[config.mk]
export PLATFORM = ihp-sg13g2
export DESIGN_NAME = asic_spike_classifier
export DESIGN_NICKNAME = d
export VERILOG_FILES = /design/src/rtl/asic_spike_classifier_pkg.sv /design/src/rtl/asic_spike_classifier_spike_counter_ch.sv /design/src/rtl/asic_spike_classifier.sv
export SDC_FILE = /design/constraint.sdc
export NUM_CORES = 1
export LEC_CHECK = 0
export ABC_AREA = 1
export BUFFER_PORTS_ARGS = -buffer_cell sg13g2_buf_2
export CELL_PAD_IN_SITES_DETAIL_PLACEMENT = 1
export CELL_PAD_IN_SITES_GLOBAL_PLACEMENT = 2
export CORE_MARGIN = 25
export CORE_UTILIZATION = 39
export CTS_BUF_LIST = sg13g2_buf_8
export CTS_CLUSTER_DIAMETER = 40
export CTS_CLUSTER_SIZE = 5
export DETAILED_ROUTE_END_ITERATION = 10
export HOLD_SLACK_MARGIN = 0.02
export PLACE_DENSITY_LB_ADDON = 0.25
export SYNTH_ARGS = -nofsm -noshare
export SYNTH_HDL_FRONTEND = slang
export SYNTH_HIERARCHICAL = 1
export SYNTH_SLANG_ARGS = --single-unit
export TNS_END_PERCENT = 5
[constraint.sdc]
create_clock -name clk -period 4.7 [get_ports clk]
set_clock_uncertainty 0.2 [all_clocks]
set_input_delay 0.94 -clock clk [delete_from_list [all_inputs] [get_ports clk]]
set_output_delay 0.94 -clock clk [all_outputs]
set_load 0.02 [all_outputs]
[src/rtl/asic_spike_classifier_pkg.sv]
// Shared types and constants for the ASIC output-neuron spike classifier.
// Holds the FSM encoding, default counter width and the XADC code field position.
package asic_spike_classifier_pkg;

  typedef enum logic [1:0] {
    ST_IDLE    = 2'd0,
    ST_ACQUIRE = 2'd1,
    ST_DECIDE  = 2'd2
  } state_e;

  localparam int CNT_W_DEF = 8;
  localparam int CODE_W    = 12;
  localparam int CODE_MSB  = 15;
  localparam int CODE_LSB  = 4;

  // The XADC DO register left-justifies its 12-bit conversion result.
  function automatic logic [CODE_W-1:0] xadc_code(input logic [15:0] do_word);
    return do_word[CODE_MSB:CODE_LSB];
  endfunction

endpackage

[src/rtl/asic_spike_classifier_spike_counter_ch.sv]
// One neuron channel: hysteresis spike detector feeding a saturating counter.
// The flag survives counter clears so a pulse straddling windows counts once.
module spike_counter_ch
  import asic_spike_classifier_pkg::*;
#(
  parameter int CNT_W = CNT_W_DEF
) (
  input  logic              clk,
  input  logic              rst_n,
  input  logic              clr_cnt,
  input  logic              clr_flag,
  input  logic              sample_en,
  input  logic [CODE_W-1:0] code,
  input  logic [CODE_W-1:0] thresh_hi,
  input  logic [CODE_W-1:0] thresh_lo,
  output logic [CNT_W-1:0]  count
);

  logic             flag_q, flag_d;
  logic [CNT_W-1:0] cnt_q, cnt_d;

  always_comb begin
    flag_d = flag_q;
    cnt_d  = cnt_q;
    if (clr_flag) flag_d = 1'b0;
    if (clr_cnt)  cnt_d  = '0;
    if (sample_en) begin
      if (!flag_q && (code >= thresh_hi)) begin
        flag_d = 1'b1;
        if (cnt_q != '1) cnt_d = cnt_q + CNT_W'(1);
      end else if (flag_q && (code < thresh_lo)) begin
        flag_d = 1'b0;
      end
    end
  end

  always_ff @(posedge clk or negedge rst_n) begin
    if (!rst_n) begin
      flag_q <= 1'b0;
      cnt_q  <= '0;
    end else begin
      flag_q <= flag_d;
      cnt_q  <= cnt_d;
    end
  end

  assign count = cnt_q;

endmodule

[src/rtl/asic_spike_classifier.sv]
// Windowed spike-count classifier: counts hysteresis-qualified spikes per XADC
// channel over window_len cycles and reports the channel with the most spikes.
module asic_spike_classifier
  import asic_spike_classifier_pkg::*;
#(
  parameter int NUM_CH  = 4,
  parameter int CH_BASE = 16,
  parameter int CNT_W   = CNT_W_DEF
) (
  input  logic              clk,
  input  logic              rst_n,
  input  logic              enable,
  input  logic              sample_valid,
  input  logic [4:0]        sample_channel,
  input  logic [15:0]       sample_data,
  input  logic [CODE_W-1:0] thresh_hi,
  input  logic [CODE_W-1:0] thresh_lo,
  input  logic [15:0]       window_len,
  output logic [1:0]        network_output,
  output logic              result_valid,
  output logic              no_spike
);

  state_e      state_q, state_d;
  logic [15:0] win_q, win_d;
  logic [15:0] win_last;
  logic [1:0]  out_q, out_d;
  logic        rv_q, rv_d;
  logic        ns_q, ns_d;

  logic [CODE_W-1:0]             code;
  logic [NUM_CH-1:0][CNT_W-1:0]  cnt_all;
  logic                          acq, clr_cnt, clr_flag;
  logic [1:0]                    best_idx;
  logic [CNT_W-1:0]              best_cnt;
  logic                          any_spike;

  assign code     = xadc_code(sample_data);
  assign acq      = (state_q == ST_ACQUIRE);
  assign clr_cnt  = (state_q == ST_IDLE) || (state_q == ST_DECIDE);
  assign clr_flag = (state_q == ST_IDLE);
  // A zero window length behaves as a one-cycle window.
  assign win_last = (window_len == 16'd0) ? 16'd0 : window_len - 16'd1;

  genvar gi;
  generate
    for (gi = 0; gi < NUM_CH; gi++) begin : gen_ch
      localparam logic [4:0] CH_ID = 5'(CH_BASE + gi);
      spike_counter_ch #(.CNT_W(CNT_W)) u_ch (
        .clk       (clk),
        .rst_n     (rst_n),
        .clr_cnt   (clr_cnt),
        .clr_flag  (clr_flag),
        .sample_en (acq && sample_valid && (sample_channel == CH_ID)),
        .code      (code),
        .thresh_hi (thresh_hi),
        .thresh_lo (thresh_lo),
        .count     (cnt_all[gi])
      );
    end
  endgenerate

  // Strict greater-than keeps the lowest index on ties.
  always_comb begin
    best_idx = 2'd0;
    best_cnt = cnt_all[0];
    for (int i = 1; i < NUM_CH; i++) begin
      if (cnt_all[i] > best_cnt) begin
        best_cnt = cnt_all[i];
        best_idx = 2'(i);
      end
    end
    any_spike = |cnt_all;
  end

  always_comb begin
    state_d = state_q;
    win_d   = win_q;
    out_d   = out_q;
    ns_d    = ns_q;
    rv_d    = 1'b0;
    case (state_q)
      ST_IDLE: begin
        win_d = 16'd0;
        if (enable) state_d = ST_ACQUIRE;
      end
      ST_ACQUIRE: begin
        if (!enable) begin
          state_d = ST_IDLE;
          win_d   = 16'd0;
        end else if (win_q == win_last) begin
          state_d = ST_DECIDE;
          win_d   = 16'd0;
        end else begin
          win_d = win_q + 16'd1;
        end
      end
      ST_DECIDE: begin
        rv_d  = 1'b1;
        ns_d  = !any_spike;
        win_d = 16'd0;
        if (any_spike) out_d = best_idx;
        state_d = enable ? ST_ACQUIRE : ST_IDLE;
      end
      default: begin
        state_d = ST_IDLE;
        win_d   = 16'd0;
      end
    endcase
  end

  always_ff @(posedge clk or negedge rst_n) begin
    if (!rst_n) begin
      state_q <= ST_IDLE;
      win_q   <= 16'd0;
      out_q   <= 2'd0;
      rv_q    <= 1'b0;
      ns_q    <= 1'b0;
    end else begin
      state_q <= state_d;
      win_q   <= win_d;
      out_q   <= out_d;
      rv_q    <= rv_d;
      ns_q    <= ns_d;
    end
  end

  assign network_output = out_q;
  assign result_valid   = rv_q;
  assign no_spike       = ns_q;

endmodule
## Word level (Yosys, flattened, before mapping)

Cells that the tools add are included.
Widths: inputs -> output; s select.

| storage, ports and cells | value |
|---|---|
| output and inout port bits | 4 |
| register bits after elaboration | 58 |

| cells by class | value |
|---|---|
| eq/ne operators | 13 |
| add/sub/neg operators | 6 |
| magnitude comparators | 5 |
| multiplexer cells | 47 |
| reduce and logical (&&, ||, !) cells | 24 |

Operator list:

| cell | count |
|---|---|
| $mux 8 | 18 |
| $mux 16 | 4 |
| $add 8x1->8 const B | 4 |
| $ne 8x8->1 const B | 4 |
| $reduce_or 32->1 | 1 |
| $gt 8x8->1 | 3 |
| $eq 5x5->1 const B | 4 |
| $mux 1 | 19 |
| $add 16x1->16 const B | 1 |
| $eq 16x16->1 | 1 |
| $logic_not 16->1 | 1 |
| $sub 16x1->16 const B | 1 |
| $logic_and 1x1->1 | 13 |
| $ge 12x12->1 | 1 |
| $lt 12x12->1 | 1 |
| $mux 2 | 5 |
| $pmux 2 s3 | 1 |
| $logic_not 1->1 | 5 |
| $reduce_and 2->1 | 2 |
| $ne 3x2->1 const B | 1 |
| $eq 2x1->1 const B | 1 |
| $eq 2x2->1 const B | 1 |
| $logic_not 2->1 | 1 |
| $ne 2x2->1 const B | 1 |
| $logic_or 1x1->1 | 1 |

## Longest topological paths before layout

Gate-level depths: netlist (run 1).

| logic depth | value |
|---|---|
| depth in word-level cells | 6 |
| mapped depth | 32 |

## Cells and area by module

The synthesis (run 1) kept the hierarchy.

By module, submodules not included:

| module | cells an instance | instances | area an instance (sq um) |
|---|---|---|---|
| spike_counter_ch | 174 | 4 | 1,810.6 |
| asic_spike_classifier | 390 | 1 | 4,254.4 |

## Worst setup path before layout (run 1)

Ideal clock, no wire load.

| path | value |
|---|---|
| path type | input to register |
| start point | input port window_len[1] |
| end point | register state_q[0] |
| slack | 1.593 ns |
| data arrival time | 2.784 ns |
| setup time | 0.123 ns |
| data required time | 4.377 ns |
| cell stages on the path | 29 |
| cell sequence | nor2_2 -> nand2b_2 -> nor2_1 -> inv_1 -> nor2_1 -> inv_1 -> nor2_2 -> inv_1 -> nor2_2 -> nand2_2 -> inv_2 -> nand2_2 -> nor2_1 -> inv_1 -> nor2_1 -> inv_1 -> nor2_1 -> inv_1 -> nor2_1 -> inv_1 -> nor2_2 -> inv_1 -> o21ai_1 -> xnor2_1 -> nor4_1 -> nand3_1 -> nand2_2 -> buf_4 -> o21ai_1 |

| on the way | value |
|---|---|
| word-level cells in the longest chain between the ends | 5 |
| elaborated cells on any way between the ends | 6 |
| those cells by class | 1 x add/sub; 2 x eq/ne; 1 x mux; 2 x reduce/logical |

Ends and longest elaborated chain:

| element | RTL line | RTL |
|---|---|---|
| start: declaration | asic_spike_classifier.sv:18 | `input logic [15:0] window_len,` |
| $sub 16x1->16 / $logic_not 16->1 (equally long branches) | asic_spike_classifier.sv:43 | `assign win_last = (window_len == 16'd0) ? 16'd0 : window_len - 16'd1;` |
| $mux 16 (*) | asic_spike_classifier.sv:43 |  |
| $eq 16x16->1 (*) | asic_spike_classifier.sv:91 | `end else if (win_q == win_last) begin` |
| $ne 3x2->1 (no source line) (*) | - |  |
| $reduce_and 2->1 (no source line) (*) | - |  |
| end signal: assignment | asic_spike_classifier.sv:120 | `state_q <= state_d;` |
| end: declaration | asic_spike_classifier.sv:24 | `state_e state_q, state_d;` |

Every way passes the cells marked *; elsewhere a longest branch is shown, timed or not.
A chain may end at the register's enable or synchronous reset.

## Final worst setup path (run 1)

| path | value |
|---|---|
| start point | input port window_len[1] |
| end point | register win_q[4] |

| on the way | value |
|---|---|
| word-level cells in the longest chain between the ends | 6 |
| elaborated cells on any way between the ends | 7 |
| those cells by class | 1 x add/sub; 1 x eq/ne; 4 x mux; 1 x reduce/logical |

Ends and longest elaborated chain:

| element | RTL line | RTL |
|---|---|---|
| $sub 16x1->16 / $logic_not 16->1 (equally long branches) | asic_spike_classifier.sv:43 |  |
| $mux 16 (*) | asic_spike_classifier.sv:43 |  |
| $eq 16x16->1 (*) | asic_spike_classifier.sv:91 |  |
| $mux 16 (*) | asic_spike_classifier.sv:91 |  |
| $mux 16 (*) | asic_spike_classifier.sv:88 | `if (!enable) begin` |
| $mux 16 (*) | asic_spike_classifier.sv:82 | `case (state_q)` |
| via win_d[4] | asic_spike_classifier.sv:25 | `logic [15:0] win_q, win_d;` |
| end signal: assignment | asic_spike_classifier.sv:121 | `win_q <= win_d;` |
| end: declaration | asic_spike_classifier.sv:25 |  |

Mark *: on every way through the listed nets, which the timed path passes. The rest lies on a longest branch.

==> results of run 1 <==
placed cells by master (no fill, tap or decap), drive strengths merged:
cell type	synthesis	final
nand3	56	56
nand4	4	4
a21oi	47	47
nand2b	32	32
xnor2	14	14
and2	1	1
dfrbpq	58	58
a22oi	29	29
nor2b	40	40
inv	186	192
nor2	173	173
nand3b	7	7
and3	4	4
xor2	16	16
o21ai	42	42
nand2	320	320
a21o	1	1
nor4	16	16
nor3	36	36
buf	4	118
critical path: cells and delay by family:
family | cells | cell delay [ps]
xor+xnor | 1 | 90
simple gates | 17 | 1300
buf+inv | 13 | 1090
compound gates | 1 | 100
worst max-delay path by stage:
stage / startpoint / to / slack (ps) / cells after the start
floorplan: window_len[1] / state_q[0]$_DFFE_PN0P_ / 1590 / 29
global placement: window_len[1] / win_q[4]$_DFF_PN0_ / 880 / 32
detailed placement: window_len[1] / win_q[4]$_DFF_PN0_ / 800 / 32
CTS: window_len[1] / win_q[7]$_DFF_PN0_ / 1050 / 32
global route: window_len[1] / win_q[7]$_DFF_PN0_ / 700 / 32
finish: window_len[1] / win_q[4]$_DFF_PN0_ / 1060 / 32
report_power, final:
part	internal [W]	switching (W)	total, W
registers	0.000672	0.00000232	0.000674
logic	0.0000773	0.000127	0.000204
clock network	0.000266	0.000155	0.000422
sequential cells by signal, summed over array words and instances (netlist names):
register,count
gen_ch.u_ch/count,32
gen_ch.u_ch/flag_q,4
network_output,2
no_spike,1
result_valid,1
state_q,2
win_q,16
layer usage:
layer	routed length [µm]	vias to the layer above	track usage
Metal5	0	-	0
Metal4	166	0	0
Metal3	10900	36	0.112
Metal2	14000	2803	0.174
Metal1	-	3679	-
stage by stage:
step                      hold slack, ps  worst slack (ps)
after global routing                 127               696
after CTS                            113              1050
after detailed placement             104               798
after global placement              98.0               882
final                                111              1060
after floorplan                     68.9              1590
cells by family (layout without fill, tap and decap cells):
kind of cell / count (synthesis) / after routing / share of synthesized area
AND/OR/NAND/NOR: 689 / 689 / 0.518
buffers and inverters: 190 / 310 / 0.0964
AO/OA/AOI/OAI: 119 / 119 / 0.101
flip-flops: 58 / 58 / 0.247
XOR/XNOR: 30 / 30 / 0.0379
cell type report:
cell class,instances,share of cell area
multi-input combinational,838,0.593
sequential,58,0.223
inverter,186,0.0830
timing repair buffer,101,0.0667
clock buffer,17,0.0315
clock inverter,6,0.00257
==> flow_summary.json, run 1 <==
{
  "status": "complete, but fails checks",
  "failed_checks": "fanout limit",
  "grt_pass1_vias": 6930,
  "placed_cells": 1183,
  "startpoint_type": "input pin",
  "design.die.area_um2": 49200,
  "drv_slew": 0,
  "reg2reg_to": "network_output[1]$_DFFE_PN0P_",
  "coreArea_um2": 29100,
  "io_buffers": 64,
  "maxCapViolations": 0,
  "dr.pass1.iters": 4,
  "crit_fanout": 8,
  "die_w_um": 222,
  "die_y_um": 222,
  "setup_violations": 0,
  "clk_latency_ps": 230,
  "vias": 6518,
  "area_growth_pct": 10.7,
  "synth_largest_area_cell": "dfrbpq_1",
  "hold_violations": 0,
  "rsz0062_at_grt": "false",
  "grt-ovfl-total": 0,
  "fmax_ghz": 0.275,
  "fin_crit_ps": 3640,
  "path_class": "input pin to flip-flop",
  "fin_tns_setup_ps": 0,
  "wl_mm": 25.1,
  "tapCellCount": 0,
  "routedWlPerCell_um": 20.8,
  "fin_crit_sh": 0.774,
  "final.fill_count": 2374,
  "final_nets": 1267,
  "ctsRootBufferMaster": "buf_8",
  "seq_area_um2": 2840,
  "viasPerCell": 5.40,
  "ctsHoldBuffers": 0,
  "ys_types": 31,
  "io_pins": 69,
  "yosysMostFrequentCell": "nand2_1",
  "yosys_most_used_dff": "dfrbpq_1",
  "antenna_found_initial": 0,
  "cellLeakagePower_nw": 933,
  "cts_resized": 0,
  "place.gp.congestion": 0.504,
  "htreeDepth": 4,
  "fp-row-count": 45,
  "grt_usage": 0.0700,
  "maxSlewHeadroom": 0.893,
  "cp.arrival_ps": 3540,
  "r2r_start": "gen_ch[1].u_ch/count[7]$_DFF_PN0_",
  "critPathMostFrequentCell": "inv_1",
  "total_power_w": 0.00130,
  "power_density_nw_per_um2": 102,
  "min_from": "no_spike$_DFFE_PN0P_",
  "crit_slowest_cell": "buf_1",
  "min_to": "no_spike$_DFFE_PN0P_",
  "antenna_cells": 0,
  "route.detailed.drc": 0,
  "start_util": 0.396,
  "cp-end-kind": "flip-flop",
  "synthesis.area_um2": 11500,
  "ant_nets": 0,
  "cts_tree": "done",
  "multi_input_area_um2": 7550,
  "drv_fanout": 1,
  "avgSynthCellArea_um2": 10.6,
  "final_cell_area_um2": 12700,
  "fin_cells": 1206,
  "numCtsBuffers": 17,
  "hpwl_mm": 20.8,
  "critical-path-max-stage-delay_ps": 170,
  "peakVddDrop_mv": 4.26,
  "dpl_cell_area_um2": 12300,
  "ys_ff_latch": 58,
  "syn_inst": 1086,
  "min_path_type": "flip-flop to flip-flop",
  "crit_required_ps": 4610,
  "cts_sinks": 58,
  "ys_warn_count": 7,
  "hold_depth": 2,
  "r2r_slack_ps": 1580,
  "first_iter_violations": 252,
  "drive_gt1_frac": 0.187,
  "clkTransAtPathRegs_ps": 30,
  "grt_pass1_wl_mm": 41.2,
  "worstMarginPinSlew_ps": 268,
  "final_core_util": 0.438,
  "seq_area_frac_synth": 0.247,
  "grt_max_degree": 17,
  "postSynthNetCount": 1151,
  "postCtsSetupRepairBufs": 0,
  "synth_top_area_share": 0.247,
  "worstRegToRegCells": 23,
  "cts_buffer_depth": 2,
  "synth_common_cells": "nand2_1, inv_1, nor2_1",
  "synth_area_leaders": "dfrbpq_1, nand2_1, nor2_1"
}
(Power assumes the default switching activity.)
==> run 2: changes to the inputs <==
CORE_UTILIZATION = 36   (was 39)
clock period = 3.7 ns   (was 4.7 ns; I/O delays follow)
==> flow_summary.json, run 2 (synthesis gave the netlist of run 1 again) <==
{
  "final_nets": 1268,
  "ant_nets": 0,
  "most-common-layout-cells": "nand2_1, inv_1, nor2_1",
  "path_class": "input pin to flip-flop",
  "dr.max_layer_used": "Metal4",
  "internal_power_w": 0.00129,
  "route.detailed.drc": 0,
  "grt-ovfl-total": 0,
  "fmax_ghz": 0.323,
  "power.switching_w": 0.000361,
  "fin_crit_ps": 3090,
  "grt_usage": 0.0673,
  "first_iter_violations": 253,
  "cts_buffer_depth": 2,
  "fin_crit_sh": 0.836,
  "io_pins": 69,
  "cts_resized": 0,
  "wl_metal2_mm": 14.1,
  "dr.pass1.iters": 4,
  "start_util": 0.371,
  "die_y_um": 229,
  "setup_violations": 0,
  "design.die.area_um2": 52300,
  "viasPerCell": 5.44,
  "vias": 6562,
  "clkTransAtPathRegs_ps": 20,
  "min_path_type": "flip-flop to flip-flop",
  "cp.arrival_ps": 3000,
  "peakVddDrop_mv": 4.80,
  "metal4_length_um": 171,
  "crit_required_ps": 3600,
  "rsz0062_at_grt": "false",
  "failed_checks": "fanout limit",
  "area_growth_pct": 10.8,
  "hold-worst-slack_ps": 99.4,
  "grt_pass1_vias": 7096,
  "numCtsBuffers": 17,
  "grt_pass1_wl_mm": 42.1,
  "cts_tree": "done",
  "cts_sinks": 58,
  "p_comb_frac": 0.157,
  "place.gp.congestion": 0.502,
  "htreeDepth": 4,
  "dp_slack_ps": 313,
  "cp-end-kind": "flip-flop",
  "maxCapViolations": 0,
  "p_clk_frac": 0.324,
  "setup_slack_ps": 606,
  "p_seq_frac": 0.518,
  "die_w_um": 229,
  "fin_tns_setup_ps": 0,
  "maxSlewHeadroom": 0.895,
  "antenna_found_initial": 0,
  "startpoint_type": "input pin",
  "ctsRootBufferMaster": "buf_8",
  "cellLeakagePower_nw": 1060,
  "grt_max_degree": 17,
  "drive_gt1_frac": 0.187,
  "drv_fanout": 1,
  "final_common_cell": "nand2_1",
  "power_density_nw_per_um2": 130,
  "largest_reg_flops": 32,
  "status": "complete, but fails checks",
  "wl_mm": 25.6,
  "wl_metal3_mm": 11.4,
  "tapCellCount": 0,
  "postCtsSetupRepairBufs": 0,
  "final_core_util": 0.411,
  "crit_fanout": 8,
  "power_switching_share": 0.219,
  "fp-row-count": 46,
  "coreArea_um2": 31000,
  "hold_violations": 0,
  "ctsHoldBuffers": 0,
  "hpwl_mm": 21.2,
  "worstMarginPinSlew_ps": 263,
  "io_buffers": 64,
  "clk_latency_ps": 230,
  "antenna_cells": 0,
  "drv_slew": 0,
  "routedWlPerCell_um": 21.2
}
[run 2: final cells by class]
cell class	instances	area, µm²
clock buffer	17	401
timing repair buffer	102	856
fill	2488	18200
clock inverter	6	32.7
sequential	58	2840
multi-input combinational	838	7550
inverter	186	1060
[run 2: worst max-delay path, stage by stage]
cell	delay (ps)
buf_2	70
nor2_2	80
nand2b_2	70
nor2_1	60
inv_1	50
nor2_1	60
inv_1	70
nor2_2	60
inv_1	50
nor2_2	90
nand2_2	70
inv_2	40
buf_1	150
buf_1	150
a22oi_1	90
xnor2_1	110
nor4_1	190
nand3_1	120
nor4_1	190
nand3_1	170
nand2_2	100
buf_1	170
nor3_1	60
[run 2: power groups by stage]
| stage | clock network [W] | registers, W | logic, W |
|---|---|---|---|
| 2_1_floorplan | 0 | 0.000863 | 0.000159 |
| 3_3_place_gp | 0 | 0.000864 | 0.000260 |
| 3_5_place_dp | 0 | 0.000864 | 0.000265 |
| 4_1_cts | 0.000543 | 0.000856 | 0.000265 |
| 5_1_grt | 0.000572 | 0.000856 | 0.000297 |
| 6_report | 0.000536 | 0.000856 | 0.000260 |
[run 2: per-stage QoR]
step / cell area (µm²) / std cells / power (W)
6_report: 12700 / 1207 / 0.00165
5_1_grt: 12700 / 1207 / 0.00173
4_1_cts: 12700 / 1207 / 0.00166
3_5_place_dp: 12300 / 1184 / 0.00113
3_3_place_gp: 12300 / 1184 / 0.00112
2_1_floorplan: 11500 / 1086 / 0.00102
[run 2: routing by layer]
layer | GRT usage | vias up
Metal5 | 0 | -
Metal4 | 0 | 0
Metal3 | 0.109 | 27
Metal2 | 0.166 | 2846
Metal1 | - | 3689
[run 2: path summary, 6_finish.rpt]
kind,from,endpoint,slack [ps],cells after the start
hold / removal,win_q[0]$_DFF_PN0_,win_q[0]$_DFF_PN0_,100,1
min in group asynchronous,rst_n,network_output[1]$_DFFE_PN0P_,540,1
setup reg to reg,gen_ch[1].u_ch/count[7]$_DFF_PN0_,network_output[1]$_DFFE_PN0P_,620,23
setup / recovery,window_len[1],win_q[4]$_DFF_PN0_,610,23
hold reg to reg,win_q[0]$_DFF_PN0_,win_q[0]$_DFF_PN0_,100,1
max in group asynchronous,rst_n,win_q[3]$_DFF_PN0_,2080,4
==> run 3: changes to the inputs <==
clock period = 3.03 ns   (was 3.7 ns; I/O delays follow)
==> flow_summary.json, run 3 (synthesis gave the netlist of run 1 again) <==
{
  "min_path_type": "flip-flop to flip-flop",
  "wl_mm": 25.7,
  "maxCapViolations": 0,
  "final_common_cell": "nand2_1",
  "area_growth_pct": 12.6,
  "placed_cells": 1196,
  "worstRegToRegCells": 26,
  "io_pins": 69,
  "crit_fanout": 6,
  "design.die.area_um2": 52300,
  "io_buffers": 64,
  "grt_pass1_wl_mm": 42.4,
  "routedWlPerCell_um": 21.0,
  "crit_required_ps": 2940,
  "setup_violations": 0,
  "clkTransAtPathRegs_ps": 30,
  "grtUsagemetal4": 0,
  "total_power_w": 0.00202,
  "peakVddDrop_mv": 6.07,
  "startpoint_type": "input pin",
  "antenna_found_initial": 0,
  "first_iter_violations": 235,
  "final_cell_area_um2": 12900,
  "reg2reg_to": "network_output[1]$_DFFE_PN0P_",
  "grt_usage": 0.0678,
  "fp-row-count": 46,
  "min_to": "win_q[0]$_DFF_PN0_",
  "cp.arrival_ps": 2620,
  "cts_sinks": 58,
  "grt_max_degree": 17,
  "htreeDepth": 4,
  "fin_crit_ps": 2710,
  "r2r_slack_ps": 330,
  "dp_slack_ps": -11.1,
  "hpwl_mm": 21.2,
  "drv_slew": 0,
  "grtUsagemetal3": 0.110,
  "clk_latency_ps": 230,
  "cp-end-kind": "flip-flop",
  "hold-worst-slack_ps": 94.8,
  "setup_slack_ps": 316,
  "vias": 6630,
  "ant_nets": 0,
  "status": "complete, but fails checks",
  "critical-path-max-stage-delay_ps": 130,
  "cts_buffer_depth": 2,
  "antenna_cells": 0,
  "use_metal2": 0.168,
  "most-common-layout-cells": "nand2_1, inv_1, nor2_1",
  "cts_tree": "done",
  "ctsRootBufferMaster": "buf_8",
  "numCtsBuffers": 17,
  "failed_checks": "fanout limit",
  "crit_slowest_cell": "nand3_1",
  "cellLeakagePower_nw": 1040,
  "grt_pass1_vias": 7218,
  "hold_depth": 1,
  "grt.busiest_layer": "Metal2",
  "route.detailed.drc": 0,
  "r2r_start": "gen_ch[1].u_ch/count[6]$_DFF_PN0_",
  "start_util": 0.371,
  "fin_cells": 1224,
  "grt-ovfl-total": 0,
  "die_w_um": 229,
  "tapCellCount": 0,
  "dpl_cell_area_um2": 12400,
  "rsz0062_at_grt": "false",
  "drv_fanout": 1,
  "fin_crit_sh": 0.896,
  "maxSlewHeadroom": 0.891,
  "worstMarginPinSlew_ps": 274,
  "power_density_nw_per_um2": 156,
  "largest_reg_flops": 32,
  "dr.pass1.iters": 4,
  "final_nets": 1285,
  "min_from": "win_q[0]$_DFF_PN0_",
  "path_class": "input pin to flip-flop",
  "coreArea_um2": 31000,
  "viasPerCell": 5.42,
  "hold_violations": 0,
  "fmax_ghz": 0.369,
  "die_y_um": 229,
  "drive_gt1_frac": 0.198,
  "place.gp.congestion": 0.500
}
## run 3: worst max path at each step
stage / from / slack (ps) / cells after the start / endpoint
global placement: window_len[1] / 80 / 23 / win_q[4]$_DFF_PN0_
floorplan: window_len[1] / 260 / 29 / state_q[0]$_DFFE_PN0P_
detailed placement: window_len[1] / -10 / 23 / win_q[4]$_DFF_PN0_
finish: window_len[1] / 320 / 30 / state_q[0]$_DFFE_PN0P_
CTS: window_len[1] / 240 / 23 / state_q[0]$_DFFE_PN0P_
global route: gen_ch[1].u_ch/count[6]$_DFF_PN0_ / 6 / 26 / network_output[0]$_DFFE_PN0P_
## run 3: area by class of cell
cell class	instances	area (µm²)
fillers	2506	18000
multi-input cells	838	7570
flip-flops and latches	58	2850
inverters	186	1060
repair buffers	119	1040
clock buffers	17	401
clock inverters	6	32.7
## run 3: metal layers
metal / wire length, µm / up-vias
Metal1: - / 3711
Metal2: 14100 / 2905
Metal3: 11400 / 14
Metal4: 138 / 0
Metal5: 0 / -
## run 3: critical path: cells and delay by family
| family | cells | cell delay (ps) |
|---|---|---|
| AOI/OAI and AO/OA | 2 | 160 |
| xor gates and xnor gates | 1 | 110 |
| buffers and inverters | 11 | 590 |
| and+or+nand+nor | 16 | 1130 |
## run 3: power by group
| group | internal (W) | switching [W] |
|---|---|---|
| Sequential | 0.00104 | 0.00000353 |
| Combinational | 0.000127 | 0.000201 |
| Clock | 0.000413 | 0.000238 |
| Total | 0.00158 | 0.000442 |
## run 3: what timing repair did
item                                    4_1_cts  5_1_grt
hold buffers                                  0        0
gates resized for setup                       0       11
setup buffers                                 0        5
endpoints found under the setup margin        0       18
## run 3: per-stage QoR
stage / utilization / TNS, ps
finish: 0.418 / 0
global route: 0.418 / 0
CTS: 0.416 / 0
detailed placement: 0.402 / -64.6
global placement: 0.402 / 0
floorplan: - / 0
